`src/rtl/bcd_display_scanner_pkg.sv`:
```
// Shared constants and helpers for the BCD display scan controller.
package bcd_display_scanner_pkg;

  localparam int         DIGIT_W = 4;
  localparam logic [3:0] BCD_MAX = 4'd9;

  // Counter width able to hold 0..n-1, never narrower than one bit.
  function automatic int cnt_w(input int n);
    return (n <= 1) ? 1 : $clog2(n);
  endfunction

endpackage

```
`src/rtl/bcd_display_scanner_prescaler.sv`:
```
// Free-running divider: one-cycle tick every PRESCALE clocks, reusable for refresh timing.
module scan_prescaler
  import bcd_display_scanner_pkg::*;
#(
  parameter int PRESCALE = 50000
) (
  input  logic clk,
  input  logic rst_n,
  output logic tick
);

  localparam int            CW   = cnt_w(PRESCALE);
  localparam logic [CW-1:0] LAST = CW'(PRESCALE - 1);

  logic [CW-1:0] r_count;

  // NOTE: sequential state uses non-blocking assignments so every flop samples pre-edge values.
  always_ff @(posedge clk or negedge rst_n) begin
    if (!rst_n)                r_count <= '0;
    else if (r_count == LAST)  r_count <= '0;
    else                       r_count <= r_count + 1'b1;
  end

  assign tick = (r_count == LAST);

endmodule

```
`src/rtl/bcd_display_scanner.sv`:
```
// Time-multiplexed N-digit BCD scan controller with tear-free frame handshake.
module bcd_display_scanner
  import bcd_display_scanner_pkg::*;
#(
  parameter int NUM_DIGITS = 4,
  parameter int PRESCALE   = 50000
) (
  input  logic                          clk,
  input  logic                          rst_n,
  input  logic [DIGIT_W*NUM_DIGITS-1:0] load_data,
  input  logic                          load_valid,
  output logic                          load_ready,
  input  logic                          blank_lz,
  output logic [DIGIT_W-1:0]            bcd_out,
  output logic [NUM_DIGITS-1:0]         digit_sel,
  output logic                          frame_done,
  output logic                          bcd_err
);

  localparam int               FW       = DIGIT_W * NUM_DIGITS;
  localparam int               IDX_W    = cnt_w(NUM_DIGITS);
  localparam logic [IDX_W-1:0] LAST_IDX = IDX_W'(NUM_DIGITS - 1);

  logic [IDX_W-1:0]      r_idx;
  logic [FW-1:0]         r_shadow;
  logic [FW-1:0]         r_pending;
  logic                  r_load_ready;
  logic [DIGIT_W-1:0]    r_bcd_out;
  logic [NUM_DIGITS-1:0] r_digit_sel;
  logic                  r_frame_done;
  logic                  r_bcd_err;

  logic                  w_tick;
  logic [IDX_W-1:0]      w_idx_next;
  logic                  w_boundary;
  logic                  w_consume;
  logic                  w_xfer;
  logic [FW-1:0]         w_frame_eff;
  logic [FW-1:0]         w_clean;
  logic                  w_bad;
  logic [NUM_DIGITS-1:0] w_dark;
  logic [NUM_DIGITS-1:0] w_sel;
  logic [DIGIT_W-1:0]    w_digit;

  scan_prescaler #(.PRESCALE(PRESCALE)) u_prescaler (
    .clk   (clk),
    .rst_n (rst_n),
    .tick  (w_tick)
  );

  assign w_idx_next = (r_idx == LAST_IDX) ? '0 : r_idx + 1'b1;
  assign w_boundary = w_tick & (w_idx_next == '0);
  // A pending frame is swapped in at the boundary so digit 0 already shows it.
  assign w_consume   = w_boundary & ~r_load_ready;
  assign w_xfer      = load_valid & r_load_ready;
  assign w_frame_eff = w_consume ? r_pending : r_shadow;

  // NOTE: every always_comb output gets a default first so no latch is inferred.
  always_comb begin
    w_clean = '0;
    w_bad   = 1'b0;
    for (int k = 0; k < NUM_DIGITS; k++) begin
      if (load_data[k*DIGIT_W +: DIGIT_W] > BCD_MAX) w_bad = 1'b1;
      else w_clean[k*DIGIT_W +: DIGIT_W] = load_data[k*DIGIT_W +: DIGIT_W];
    end
  end

  always_comb begin
    logic zero_run;
    w_dark   = '0;
    zero_run = 1'b1;
    for (int k = NUM_DIGITS - 1; k >= 0; k--) begin
      zero_run = zero_run & (w_frame_eff[k*DIGIT_W +: DIGIT_W] == '0);
      if (k != 0) w_dark[k] = blank_lz & zero_run;
    end
  end

  always_comb begin
    w_sel   = '0;
    w_digit = w_frame_eff[int'(w_idx_next)*DIGIT_W +: DIGIT_W];
    for (int k = 0; k < NUM_DIGITS; k++)
      w_sel[k] = (w_idx_next == IDX_W'(k)) & ~w_dark[k];
  end

  // NOTE: the frame registers are reset too, so a blank display follows reset deterministically.
  always_ff @(posedge clk or negedge rst_n) begin
    if (!rst_n) begin
      r_idx        <= LAST_IDX;
      r_shadow     <= '0;
      r_pending    <= '0;
      r_load_ready <= 1'b1;
      r_bcd_out    <= '0;
      r_digit_sel  <= '0;
      r_frame_done <= 1'b0;
      r_bcd_err    <= 1'b0;
    end else begin
      r_frame_done <= w_boundary;
      if (w_consume) begin
        r_shadow     <= r_pending;
        r_load_ready <= 1'b1;
      end
      if (w_xfer) begin
        r_pending    <= w_clean;
        r_bcd_err    <= w_bad;
        r_load_ready <= 1'b0;
      end
      if (w_tick) begin
        r_idx       <= w_idx_next;
        r_bcd_out   <= w_digit;
        r_digit_sel <= w_sel;
      end
    end
  end

  assign load_ready = r_load_ready;
  assign bcd_out    = r_bcd_out;
  assign digit_sel  = r_digit_sel;
  assign frame_done = r_frame_done;
  assign bcd_err    = r_bcd_err;

endmodule

```
`config.mk`:
```
export PLATFORM = ihp-sg13g2
export DESIGN_NAME = bcd_display_scanner
export DESIGN_NICKNAME = d
export VERILOG_FILES = /design/src/rtl/bcd_display_scanner_pkg.sv /design/src/rtl/bcd_display_scanner_prescaler.sv /design/src/rtl/bcd_display_scanner.sv
export SDC_FILE = /design/constraint.sdc
export NUM_CORES = 1
export LEC_CHECK = 0
export BUFFER_PORTS_ARGS = -buffer_cell sg13g2_buf_2
export CAP_MARGIN = 25
export CORE_ASPECT_RATIO = 0.8
export CORE_UTILIZATION = 59
export CTS_BUF_LIST = sg13g2_buf_8
export DETAILED_ROUTE_END_ITERATION = 6
export HOLD_SLACK_MARGIN = 0.02
export PLACE_DENSITY = 0.83
export SLEW_MARGIN = 25
export SYNTH_ARGS = -nofsm -noshare
export SYNTH_HDL_FRONTEND = slang
export SYNTH_SLANG_ARGS = --single-unit
```
`constraint.sdc`:
```
create_clock -name clk -period 1.9 [get_ports clk]
set_input_delay 0.19 -clock clk [delete_from_list [all_inputs] [get_ports clk]]
set_output_delay 0.19 -clock clk [all_outputs]
set_load 0.01 [all_outputs]
```
==> results of run 1 <==
## registers in the layout, summed over array words and instances, names as in the netlist
signal / cells
r_pending: 16
u_prescaler.r_count: 16
bcd_err: 1
bcd_out: 4
frame_done: 1
digit_sel: 4
load_ready: 1
r_idx: 2
r_shadow: 16
## worst min-delay path: stages
cell	delay, ns
sg13g2_buf_2	0.06
sg13g2_nand2_1	0.04
sg13g2_o21ai_1	0.05
## worst paths after layout
check / slack [ns] / start / cells past startpoint / end
hold reg to reg: 0.28 / r_pending[12] / 2 / r_pending[12]
setup / recovery: 0.52 / u_prescaler.r_count[0] / 5 / r_shadow[9]
hold / removal: 0.15 / load_data[8] / 3 / r_pending[8]
setup reg to reg: 0.52 / u_prescaler.r_count[0] / 5 / r_shadow[9]
min in group asynchronous: 0.21 / rst_n / 1 / bcd_err
max in group asynchronous: 1.18 / rst_n / 3 / digit_sel[3]
## report_power, final
group | total [W] | internal [W] | switching [W]
sequential | 0.00175 | 0.00174 | 0.00000548
clock | 0.000997 | 0.000653 | 0.000345
combinational | 0.0000588 | 0.0000250 | 0.0000337
total | 0.00280 | 0.00242 | 0.000384
## cell type report
type / count / area (sq um)
sequential: 61 / 2990
fill: 355 / 2370
multi-input combinational: 162 / 1830
timing repair buffer: 53 / 439
clock buffer: 17 / 401
inverter: 12 / 65.3
clock inverter: 3 / 16.3
## cells by family (layout without fill, tap and decap cells)
logic type | count (synthesis) | in the layout
simple gates | 83 | 83
flops | 61 | 61
compound gates | 38 | 38
mux | 26 | 26
buf+inv | 21 | 85
xor+xnor | 15 | 15
## per-stage QoR
| step | setup slack [ns] | cell area (sq um) | total power (W) | utilization | std cells |
|---|---|---|---|---|---|
| after floorplan | 0.507 | 4980 | 0.00178 | - | 244 |
| after global placement | 0.547 | 5330 | 0.00182 | 0.656 | 288 |
| after detailed placement | 0.488 | 5330 | 0.00182 | 0.656 | 288 |
| after CTS | 0.488 | 5740 | 0.00281 | 0.708 | 308 |
| after global routing | 0.373 | 5740 | 0.00287 | 0.708 | 308 |
| final | 0.516 | 5740 | 0.00280 | 0.708 | 308 |
## cell usage after synthesis
cell type | number | area [sq um]
sg13g2_o21ai_1 | 24 | 218
sg13g2_nand2b_1 | 12 | 109
sg13g2_a21o_1 | 3 | 38.1
sg13g2_dfrbpq_1 | 61 | 2990
sg13g2_buf_1 | 6 | 43.5
sg13g2_nand3_1 | 3 | 27.2
sg13g2_or4_1 | 1 | 14.5
sg13g2_mux4_1 | 2 | 76.2
sg13g2_nor2_1 | 11 | 79.8
sg13g2_buf_4 | 2 | 29.0
sg13g2_nor3_1 | 7 | 63.5
sg13g2_and3_1 | 1 | 12.7
sg13g2_nand4_1 | 5 | 54.4
sg13g2_nor3_2 | 1 | 16.3
sg13g2_xor2_1 | 2 | 29.0
sg13g2_nor2b_1 | 1 | 9.07
sg13g2_a221oi_1 | 2 | 29.0
sg13g2_a21oi_1 | 5 | 45.4
sg13g2_or2_1 | 1 | 9.07
sg13g2_xnor2_1 | 13 | 189
sg13g2_nand3b_1 | 2 | 25.4
sg13g2_and2_1 | 7 | 63.5
sg13g2_a22oi_1 | 4 | 43.4
sg13g2_buf_8 | 1 | 23.6
sg13g2_nand2_1 | 25 | 181
sg13g2_inv_1 | 12 | 65.3
sg13g2_nor4_1 | 6 | 65.3
sg13g2_mux2_1 | 24 | 435
## metal layers
| layer | up-vias | wire, microns | track usage |
|---|---|---|---|
| Metal5 | - | 0 | 0 |
| Metal4 | 0 | 86 | 0 |
| Metal3 | 25 | 3600 | 0.120 |
| Metal2 | 852 | 3660 | 0.156 |
| Metal1 | 1023 | - | - |
==> impl_summary.txt, run 1 <==
----------------------------------------------------
[Status]
  Status ... complete, but fails checks
  Violated checks ... fanout limit

[Layout]
  Most common cell after layout, fill and taps aside ... sg13g2_dfrbpq_1
  Net count reported at finish ... 327
  Total inserted antenna cells ... 0
  P&R area growth vs syn ... 15.3%
  Fraction of final layout cells with drive strength greater than 1 ... 0.156
  Commonest non-fill, non-tap cells in the layout ... 61 x sg13g2_dfrbpq_1, 30 x sg13g2_buf_2, 25 x sg13g2_nand2_1, 24 x sg13g2_o21ai_1, 24 x sg13g2_mux2_1

[GRT]
  Global-route wire length before repair ... ~12,000 microns
  Pin count of the biggest net entering global routing ... 17
  Number of global-route vias before repair ... 2,032
  Antenna violations before repair ... 0
  GRT Total Usage ... 0.0681
  Total gr overflow ... 0

[Power]
  Power per Cell Area ... 488 nW/um^2
  Leakage power summed over all cells ... about 190 nW
  Max IR drop VDD ... 3370 uV

[STA]
  Count of endpoints failing setup in the final report ... 0
  Fin crit period ... 1.38 ns
  Worst Hold Margin ... between 0.15 and 0.2 ns
  Pin slew with the least headroom to its limit ... about 0.36 ns
  Post-route fraction of the period consumed by the critical path ... 0.728
  Max transition margin ... 0.858
  Pins over their fanout limit ... 1
  Number of slew-limit violations in the final report ... 0
  Number of hold-slack violations in the final timing report ... 0
  Setup repair after global routing missed its margin ... no
  Achievable clock frequency ... just over 0.7 GHz
  Setup clock skew after layout ... 0.00286 ns
  Final total negative setup slack ... 0 ns

[Clock tree]
  H-Tree Level Count ... 4
  Number of CTS-inserted buffers ... 17
  Number of cells upsized or downsized after cts ... 0
  Later-pin clock latency in the skew report ... 0.22 ns
  CTS tree ... done
  Setup bufs post-CTS ... 0
  Hold-fix buffers at CTS ... 0
  Post-CTS clock slew at the launch and capture registers of the worst setup and hold paths ... roughly 0.030 ns
  Number of sinks on the clock net ... 61
  Root buffer cell ... sg13g2_buf_8
  Number of buffers on the longest clock path ... 2

[Floorplanning]
  Tap cell count ... 0
  Initial core utilization ... 0.614
  I/O pin count ... 31
  Number of placement rows ... 21
  Core Area ... 8120 sq um
  Die X-Extent ... between 100 and 150 microns
  Total Die Area ... 16,100 sq um
  Die height ... between 100 and 150 microns

[Synth]
  Distinct cell type count after synthesis ... 28
  Fraction of the mapped netlist area in compound gates ... 0.0750
  Simple-gate share of the synthesized area ... 0.147
  Syn Area/Cell ... around 20 sq um
  Post-synthesis instance total ... 244
  Register bit total from synthesis ... 61
  Mapped cell area ... roughly 5000 sq um
  Synthesis Warnings ... 1
  Xor-xnor portion of the synthesized cell area ... 0.0437
  Proportion of synthesized chip area in sequential cells ... 0.600
  Combinational family with the most area after synthesis ... simple AND/OR/NAND/NOR gates
  Share of synthesized area spent on multiplexers ... 0.103
  Syn Nets ... roughly 260

[Route]
  Count of routing violations after the opening detailed-route iteration ... 81
  Routed wire per std cell ... between 20 and 25 microns
  Remaining DRCs ... 0
  Detailed Routing Iterations Pass 1 ... 4
  Post-route antenna net violation count ... 0
  Routed vias ... ~1,900
  Number of vias per cell after detailed routing ... 6.17
  Final routed wirelength across all metal layers ... 7340 microns

[Setup path]
  Req. time, crit path ... around 2.0 ns
  Worst path max stage delay ... ~0.25 ns
  Category of the critical setup timing path ... reg -> reg
  Crit-path cells ... nand4_1, or4_1, nor3_2, buf_1, mux2_1
  Worst Path Buf+Inv ... 1
  Worst Path Max Fanout ... 7
  Worst path top cell family by delay ... simple AND/OR/NAND/NOR gates
  Startpoint Class ... register
  Type of destination of the critical path ... register
  Slowest stage cell, crit path ... sg13g2_nor3_2
  Critical Path AT ... roughly 1.5 ns

[Place]
  Half-perimeter wire length after detailed placement ... 5730 microns
  Number of port buffers ... 30
  Gpl congestion ... 0.508

[Run]
  Number of maximum-capacitance violations ... 0

[Worst hold path]
  Worst hold-check path type ... in -> reg

----------------------------------------------------
(Power assumes the default switching activity.)
==> run 2, diff against run 1 <==
==> constraint.sdc (replaced) <==
create_clock -name clk -period 1.35 [get_ports clk]
set_input_delay 0.135 -clock clk [delete_from_list [all_inputs] [get_ports clk]]
set_output_delay 0.135 -clock clk [all_outputs]
set_load 0.01 [all_outputs]
==> run 2 against run 1 <==
Effect of this change: the flow still finishes with violations (fanout limit); combinational power grew 48%; final area grew 2.1%; sequential cell count is the same; worst hold slack lost 0.064 ns; wire length grew 5.9%; sequential power grew 41%; core utilization grew 1.5 points; critical path type unchanged; largest power group unchanged; via count grew 3.3%; count of clock-buffer cells in the layout is the same.
==> impl_summary.txt, run 2 (synthesized netlist as in run 1, its figures left out) <==
----------------------------------------------------
[Status]
  Status ... complete, but fails checks
  Violated checks ... fanout limit

[Setup path]
  Req. time, crit path ... between 1 and 1.5 ns
  Slowest stage cell, crit path ... sg13g2_buf_1
  Crit-path cells ... nor2b_1, nand4_1, nor3_2, buf_1, mux2_1
  RR Endpoint ... r_shadow[11]
  Critical Path Source ... u_prescaler.r_count[6]
  Worst Path Buf+Inv ... 1
  Critical register-to-register path startpoint ... u_prescaler.r_count[6]
  FF-to-FF path depth ... 5
  Startpoint Class ... register
  Critical path capture point ... r_shadow[11]
  Worst Path Max Fanout ... 8
  Critical Path AT ... between 1 and 1.5 ns
  Type of destination of the critical path ... register
  Worst path top cell family by delay ... simple AND/OR/NAND/NOR gates
  Worst path max stage delay ... between 0.2 and 0.25 ns
  Crit. path cell count ... 5
  Category of the critical setup timing path ... reg -> reg
  Worst reg2reg setup slack ... about 0.049 ns

[STA]
  Number of slew-limit violations in the final report ... 0
  Pins over their fanout limit ... 1
  Achievable clock frequency ... around 0.77 GHz
  Max transition margin ... 0.858
  Post-route fraction of the period consumed by the critical path ... 0.964
  Final total negative setup slack ... 0 ns
  Setup repair after global routing missed its margin ... yes
  Number of hold-slack violations in the final timing report ... 0
  Pin slew with the least headroom to its limit ... around 0.36 ns
  Count of endpoints failing setup in the final report ... 0
  Fin crit period ... 1.30 ns
  Setup clock skew after layout ... between 0.003 and 0.004 ns
  Worst Hold Margin ... 0.0866 ns

[Floorplanning]
  Core Area ... approximately 8000 sq um
  Number of placement rows ... 21
  Tap cell count ... 0
  Die height ... 117 microns
  Initial core utilization ... 0.614
  Total Die Area ... roughly 16,000 sq um
  I/O pin count ... 31
  Die X-Extent ... approximately 140 microns

[Power]
  Power per Cell Area ... approximately 690 nW/um^2
  Leakage power summed over all cells ... 181 nW
  Max IR drop VDD ... between 4000 and 5000 uV

[Run]
  Number of maximum-capacitance violations ... 0

[Route]
  Detailed Routing Iterations Pass 1 ... 4
  Routed wire per std cell ... between 20 and 25 microns
  Metal4 wire len ... 165 microns
  Count of routing violations after the opening detailed-route iteration ... ~110
  Wire length on Metal2 ... between 3000 and 4000 microns
  Highest signal layer in the routed design ... Metal4
  Post-route antenna net violation count ... 0
  Number of vias per cell after detailed routing ... around 6.0
  Routed vias ... slightly below 2,000
  Routed length on Metal3 ... approximately 3600 microns
  Final routed wirelength across all metal layers ... between 7000 and 8000 microns
  Remaining DRCs ... 0

[GRT]
  GRT Total Usage ... 0.0712
  Antenna violations before repair ... 0
  Number of global-route vias before repair ... just over 2,000
  Total gr overflow ... 0
  Pin count of the biggest net entering global routing ... 17
  Global-route wire length before repair ... about 13,000 microns

[Clock tree]
  Post-CTS clock slew at the launch and capture registers of the worst setup and hold paths ... around 0.030 ns
  Number of sinks on the clock net ... between 60 and 70
  Number of buffers on the longest clock path ... 2
  Root buffer cell ... sg13g2_buf_8
  Number of CTS-inserted buffers ... 17
  Setup bufs post-CTS ... 0
  Later-pin clock latency in the skew report ... 0.22 ns
  CTS tree ... done
  Number of cells upsized or downsized after cts ... 0
  H-Tree Level Count ... 4

[Place]
  Half-perimeter wire length after detailed placement ... 6020 microns
  Number of port buffers ... 30
  Cell Count Post-Placement ... roughly 290
  Gpl congestion ... 0.520

[Worst hold path]
  Worst hold-check path type ... in -> reg

[Layout]
  Most common cell after layout, fill and taps aside ... sg13g2_dfrbpq_1
  Fraction of final layout cells with drive strength greater than 1 ... 0.175
  P&R area growth vs syn ... 17.6%
  Net count reported at finish ... 332
  Total inserted antenna cells ... 0
  Top flop regs ... r_pending: 16 flops, r_shadow: 16 flops, u_prescaler.r_count: 16 flops
  Reg area ... around 3000 sq um
  Number of fill cells in the layout ... around 350
  Combined area of the multi-input logic cells ... around 1800 sq um
  Post-route non-filler standard cell count ... 325
  Commonest non-fill, non-tap cells in the layout ... 59 x sg13g2_dfrbpq_1, 37 x sg13g2_buf_2, 27 x sg13g2_inv_1, 25 x sg13g2_nand2_1

----------------------------------------------------
run 2: cell types whose count changed in the layout (fill, tap and decap cells not counted), sizes merged:
| cell | delta |
|---|---|
| buf | +5 |
| inv | +12 |
run 2: worst min-delay path by stage:
stage,start,end,cells after the start
after global placement,u_prescaler.r_count[0],u_prescaler.r_count[0],1
after floorplan,rst_n,bcd_err,0
after detailed placement,u_prescaler.r_count[0],u_prescaler.r_count[0],1
final,load_data[0],r_pending[0],3
after global routing,load_data[8],r_pending[8],3
after CTS,load_data[0],r_pending[0],3
run 2: layout make-up:
cell class / instances / share of cell area
clock buffer: 17 / 0.0684
clock inverter: 15 / 0.0139
inverter: 12 / 0.0111
multi-input combinational: 162 / 0.313
sequential: 61 / 0.510
timing repair buffer: 58 / 0.0833
run 2: per-stage QoR:
stage | power, W | worst slack, ns | instance area (sq um) | utilization
4_1_cts | 0.00405 | 0.0549 | 5860 | 0.722
6_report | 0.00403 | 0.0492 | 5860 | 0.722
3_3_place_gp | 0.00256 | 0.121 | 5380 | 0.663
2_1_floorplan | 0.00250 | -0.00529 | 5000 | -
5_1_grt | 0.00415 | -0.0364 | 5860 | 0.722
3_5_place_dp | 0.00257 | 0.0829 | 5380 | 0.663
run 2: layer usage:
metal,up-vias,track usage
Metal4,0,0
Metal2,880,0.179
Metal3,36,0.114
Metal1,1046,-
Metal5,-,0
run 2: repair_timing:
action	4_1_cts	5_1_grt
setup endpoints to repair	0	15
hold endpoints to repair	0	0
hold buffers	0	0
run 2: worst min-delay path, stage by stage:
cell	delay (ns)
sg13g2_buf_2	0.06
sg13g2_nand2_1	0.03
sg13g2_o21ai_1	0.04
run 2: power breakdown:
part	switching [W]	internal (W)
logic	0.0000496	0.0000374
clock network	0.000538	0.000947
registers	0.00000820	0.00245
==> run 3, diff against run 2 <==
--- a/config.mk
+++ b/config.mk
@@ -8,11 +8,11 @@
 export BUFFER_PORTS_ARGS = -buffer_cell sg13g2_buf_2
 export CAP_MARGIN = 25
 export CORE_ASPECT_RATIO = 0.8
-export CORE_UTILIZATION = 59
+export CORE_UTILIZATION = 63
 export CTS_BUF_LIST = sg13g2_buf_8
 export DETAILED_ROUTE_END_ITERATION = 6
 export HOLD_SLACK_MARGIN = 0.02
-export PLACE_DENSITY = 0.83
+export PLACE_DENSITY = 0.88
 export SLEW_MARGIN = 25
 export SYNTH_ARGS = -nofsm -noshare
 export SYNTH_HDL_FRONTEND = slang
==> constraint.sdc (replaced) <==
create_clock -name clk -period 1.7 [get_ports clk]
set_input_delay 0.17 -clock clk [delete_from_list [all_inputs] [get_ports clk]]
set_output_delay 0.17 -clock clk [all_outputs]
set_load 0.01 [all_outputs]
==> run 3 against run 2 <==
Effect of this change: the run still ends with fanout limit unresolved; worst setup slack gained 0.26 ns; maximum frequency down 6.6%; via count shrank 3.4%; combinational power down 23%; clock skew is essentially flat; sequential share of layout area increased by 1.2 points; die area is 4.6% lower; count of clock-buffer cells in the layout is the same; critical path depth unchanged; cell count is 6.2% lower; highest routed layer unchanged.
==> impl_summary.txt, run 3 (synthesized netlist as in run 1, its figures left out) <==
----------------------------------------------------
[Route]
  Count of routing violations after the opening detailed-route iteration ... 106
  Final routed wirelength across all metal layers ... roughly 8000 microns
  Routed vias ... between 1,500 and 2,000
  Remaining DRCs ... 0
  Detailed Routing Iterations Pass 1 ... 4
  Routed length on Metal3 ... around 3700 microns
  Number of vias per cell after detailed routing ... about 6.2
  Wire length on Metal2 ... around 4200 microns
  Post-route antenna net violation count ... 0
  Metal4 wire len ... between 100 and 150 microns
  Routed wire per std cell ... around 26 microns

[Floorplanning]
  Die height ... ~110 microns
  Initial core utilization ... 0.667
  I/O pin count ... 31
  Number of placement rows ... 20
  Die X-Extent ... roughly 130 microns
  Core Area ... around 7500 sq um
  Tap cell count ... 0
  Total Die Area ... 15,400 sq um

[Setup path]
  Critical Path AT ... between 1 and 1.5 ns
  Worst path max stage delay ... 0.25 ns
  Slowest stage cell, crit path ... sg13g2_or4_1
  Category of the critical setup timing path ... reg -> reg
  Req. time, crit path ... ~1.8 ns
  Crit-path cells ... nand4_1, or4_1, nor3_2, buf_1, mux2_1
  Worst Path Max Fanout ... 8
  Type of destination of the critical path ... register
  Startpoint Class ... register

[Clock tree]
  Post-CTS clock slew at the launch and capture registers of the worst setup and hold paths ... roughly 0.030 ns
  Later-pin clock latency in the skew report ... between 0.2 and 0.25 ns
  Hold-fix buffers at CTS ... 0
  Number of buffers on the longest clock path ... 2
  CTS tree ... done
  Number of CTS-inserted buffers ... 17
  H-Tree Level Count ... 4
  Setup bufs post-CTS ... 0
  Number of sinks on the clock net ... a little over 60
  Root buffer cell ... sg13g2_buf_8
  Number of cells upsized or downsized after cts ... 0

[Power]
  Power per Cell Area ... between 500 and 600 nW/um^2
  Gate power share ... 0.021
  Switching portion of total power ... 0.139
  Portion of total power attributed to sequential cells ... 0.622
  Part of the power in the clock network ... 0.357
  Leakage power summed over all cells ... ~150 nW
  Max IR drop VDD ... approximately 5800 uV
  Switch Pwr ... between 0.0004 and 0.0005 W
  Internal Dissipation ... 0.00270 W

[Layout]
  Commonest non-fill, non-tap cells in the layout ... 61 x sg13g2_dfrbpq_1, 30 x sg13g2_buf_2, 25 x sg13g2_nand2_1, 24 x sg13g2_o21ai_1, 24 x sg13g2_mux2_1
  Number of fill cells in the layout ... approximately 270
  Core occupancy in the finished layout ... 0.766
  Top flop regs ... r_pending: 16 flops, r_shadow: 16 flops, u_prescaler.r_count: 16 flops
  Summed area of non-filler cells in the final layout ... between 5000 and 6000 sq um
  Total inserted antenna cells ... 0
  Reg area ... 2990 sq um
  Fraction of final layout cells with drive strength greater than 1 ... 0.157
  P&R area growth vs syn ... 14.8%
  Net count reported at finish ... 324
  Most common cell after layout, fill and taps aside ... sg13g2_dfrbpq_1
  Combined area of the multi-input logic cells ... ~1800 sq um

[GRT]
  Antenna violations before repair ... 0
  Total gr overflow ... 0
  GRT Total Usage ... 0.0783
  Number of global-route vias before repair ... 2,038
  Metal3 Usage GRT ... 0.127
  Pin count of the biggest net entering global routing ... 17
  Grt Metal4 use ... 0
  Global routing Metal2 resource utilization ... 0.195
  Busiest metal layer after global routing ... Metal2
  Global-route wire length before repair ... roughly 13,000 microns

[STA]
  Achievable clock frequency ... roughly 0.72 GHz
  Number of slew-limit violations in the final report ... 0
  Setup clock skew after layout ... about 0.0034 ns
  Max transition margin ... 0.830
  Pin slew with the least headroom to its limit ... roughly 0.43 ns
  Count of endpoints failing setup in the final report ... 0
  Post-route fraction of the period consumed by the critical path ... 0.819
  Setup repair after global routing missed its margin ... no
  Fin crit period ... around 1.4 ns
  Final total negative setup slack ... 0 ns
  Number of hold-slack violations in the final timing report ... 0
  Pins over their fanout limit ... 1
  Worst Hold Margin ... about 0.12 ns

[Status]
  Violated checks ... fanout limit
  Status ... complete, but fails checks

[Place]
  Half-perimeter wire length after detailed placement ... 6030 microns
  Gpl congestion ... just over 0.5
  Post-placement cell area ... 5310 sq um
  Number of port buffers ... 30

[Worst hold path]
  Worst hold-check path type ... in -> reg

[Run]
  Number of maximum-capacitance violations ... 0

----------------------------------------------------
run 3: cell types whose count changed in the layout (fill, tap and decap cells not counted):
cell             change
sg13g2_dfrbpq_1      +2
sg13g2_dfrbpq_2      -2
sg13g2_buf_1         -1
sg13g2_inv_1        -12
sg13g2_buf_2         -7
run 3: power by group through the flow:
stage	logic, W	registers [W]	clock network (W)
after global routing	0.0000741	0.00195	0.00119
after detailed placement	0.0000667	0.00197	0
final	0.0000669	0.00195	0.00112
after CTS	0.0000670	0.00195	0.00113
after global placement	0.0000637	0.00197	0
after floorplan	0.0000196	0.00197	0
run 3: area by class of cell:
type	instances	area share
flip-flops and latches	61	0.522
repair buffers	50	0.0729
clock buffers	17	0.0701
inverters	12	0.0114
clock inverters	3	0.00285
multi-input cells	162	0.321
run 3: final timing paths:
path	startpoint	end	slack (ns)	depth (start not counted)
max	u_prescaler.r_count[0]	r_shadow[15]	0.31	5
min	load_data[12]	r_pending[12]	0.12	3
max in group asynchronous	rst_n	r_shadow[12]	1.01	3
min in group asynchronous	rst_n	u_prescaler.r_count[0]	0.17	1
max reg2reg	u_prescaler.r_count[0]	r_shadow[15]	0.31	5
min reg2reg	r_pending[13]	r_pending[13]	0.29	2
run 3: stage by stage:
| stage | total power, W | std cells | setup WS (ns) |
|---|---|---|---|
| 2_1_floorplan | 0.00199 | 244 | 0.307 |
| 3_3_place_gp | 0.00203 | 285 | 0.418 |
| 3_5_place_dp | 0.00203 | 285 | 0.352 |
| 4_1_cts | 0.00315 | 305 | 0.311 |
| 5_1_grt | 0.00321 | 305 | 0.240 |
| 6_report | 0.00314 | 305 | 0.308 |
run 3: layer usage:
layer	up-vias	part of all wire
Metal1	1020	-
Metal2	840	0.53
Metal3	35	0.46
Metal4	0	0.015
Metal5	-	0
run 3: worst max-delay path, delay by kind of cell (launching register included):
family                 cells  cell delay, ns
AND/OR/NAND/NOR            3            0.56
buffers and inverters      1            0.25
multiplexers               1            0.22
flip-flops                 1            0.23
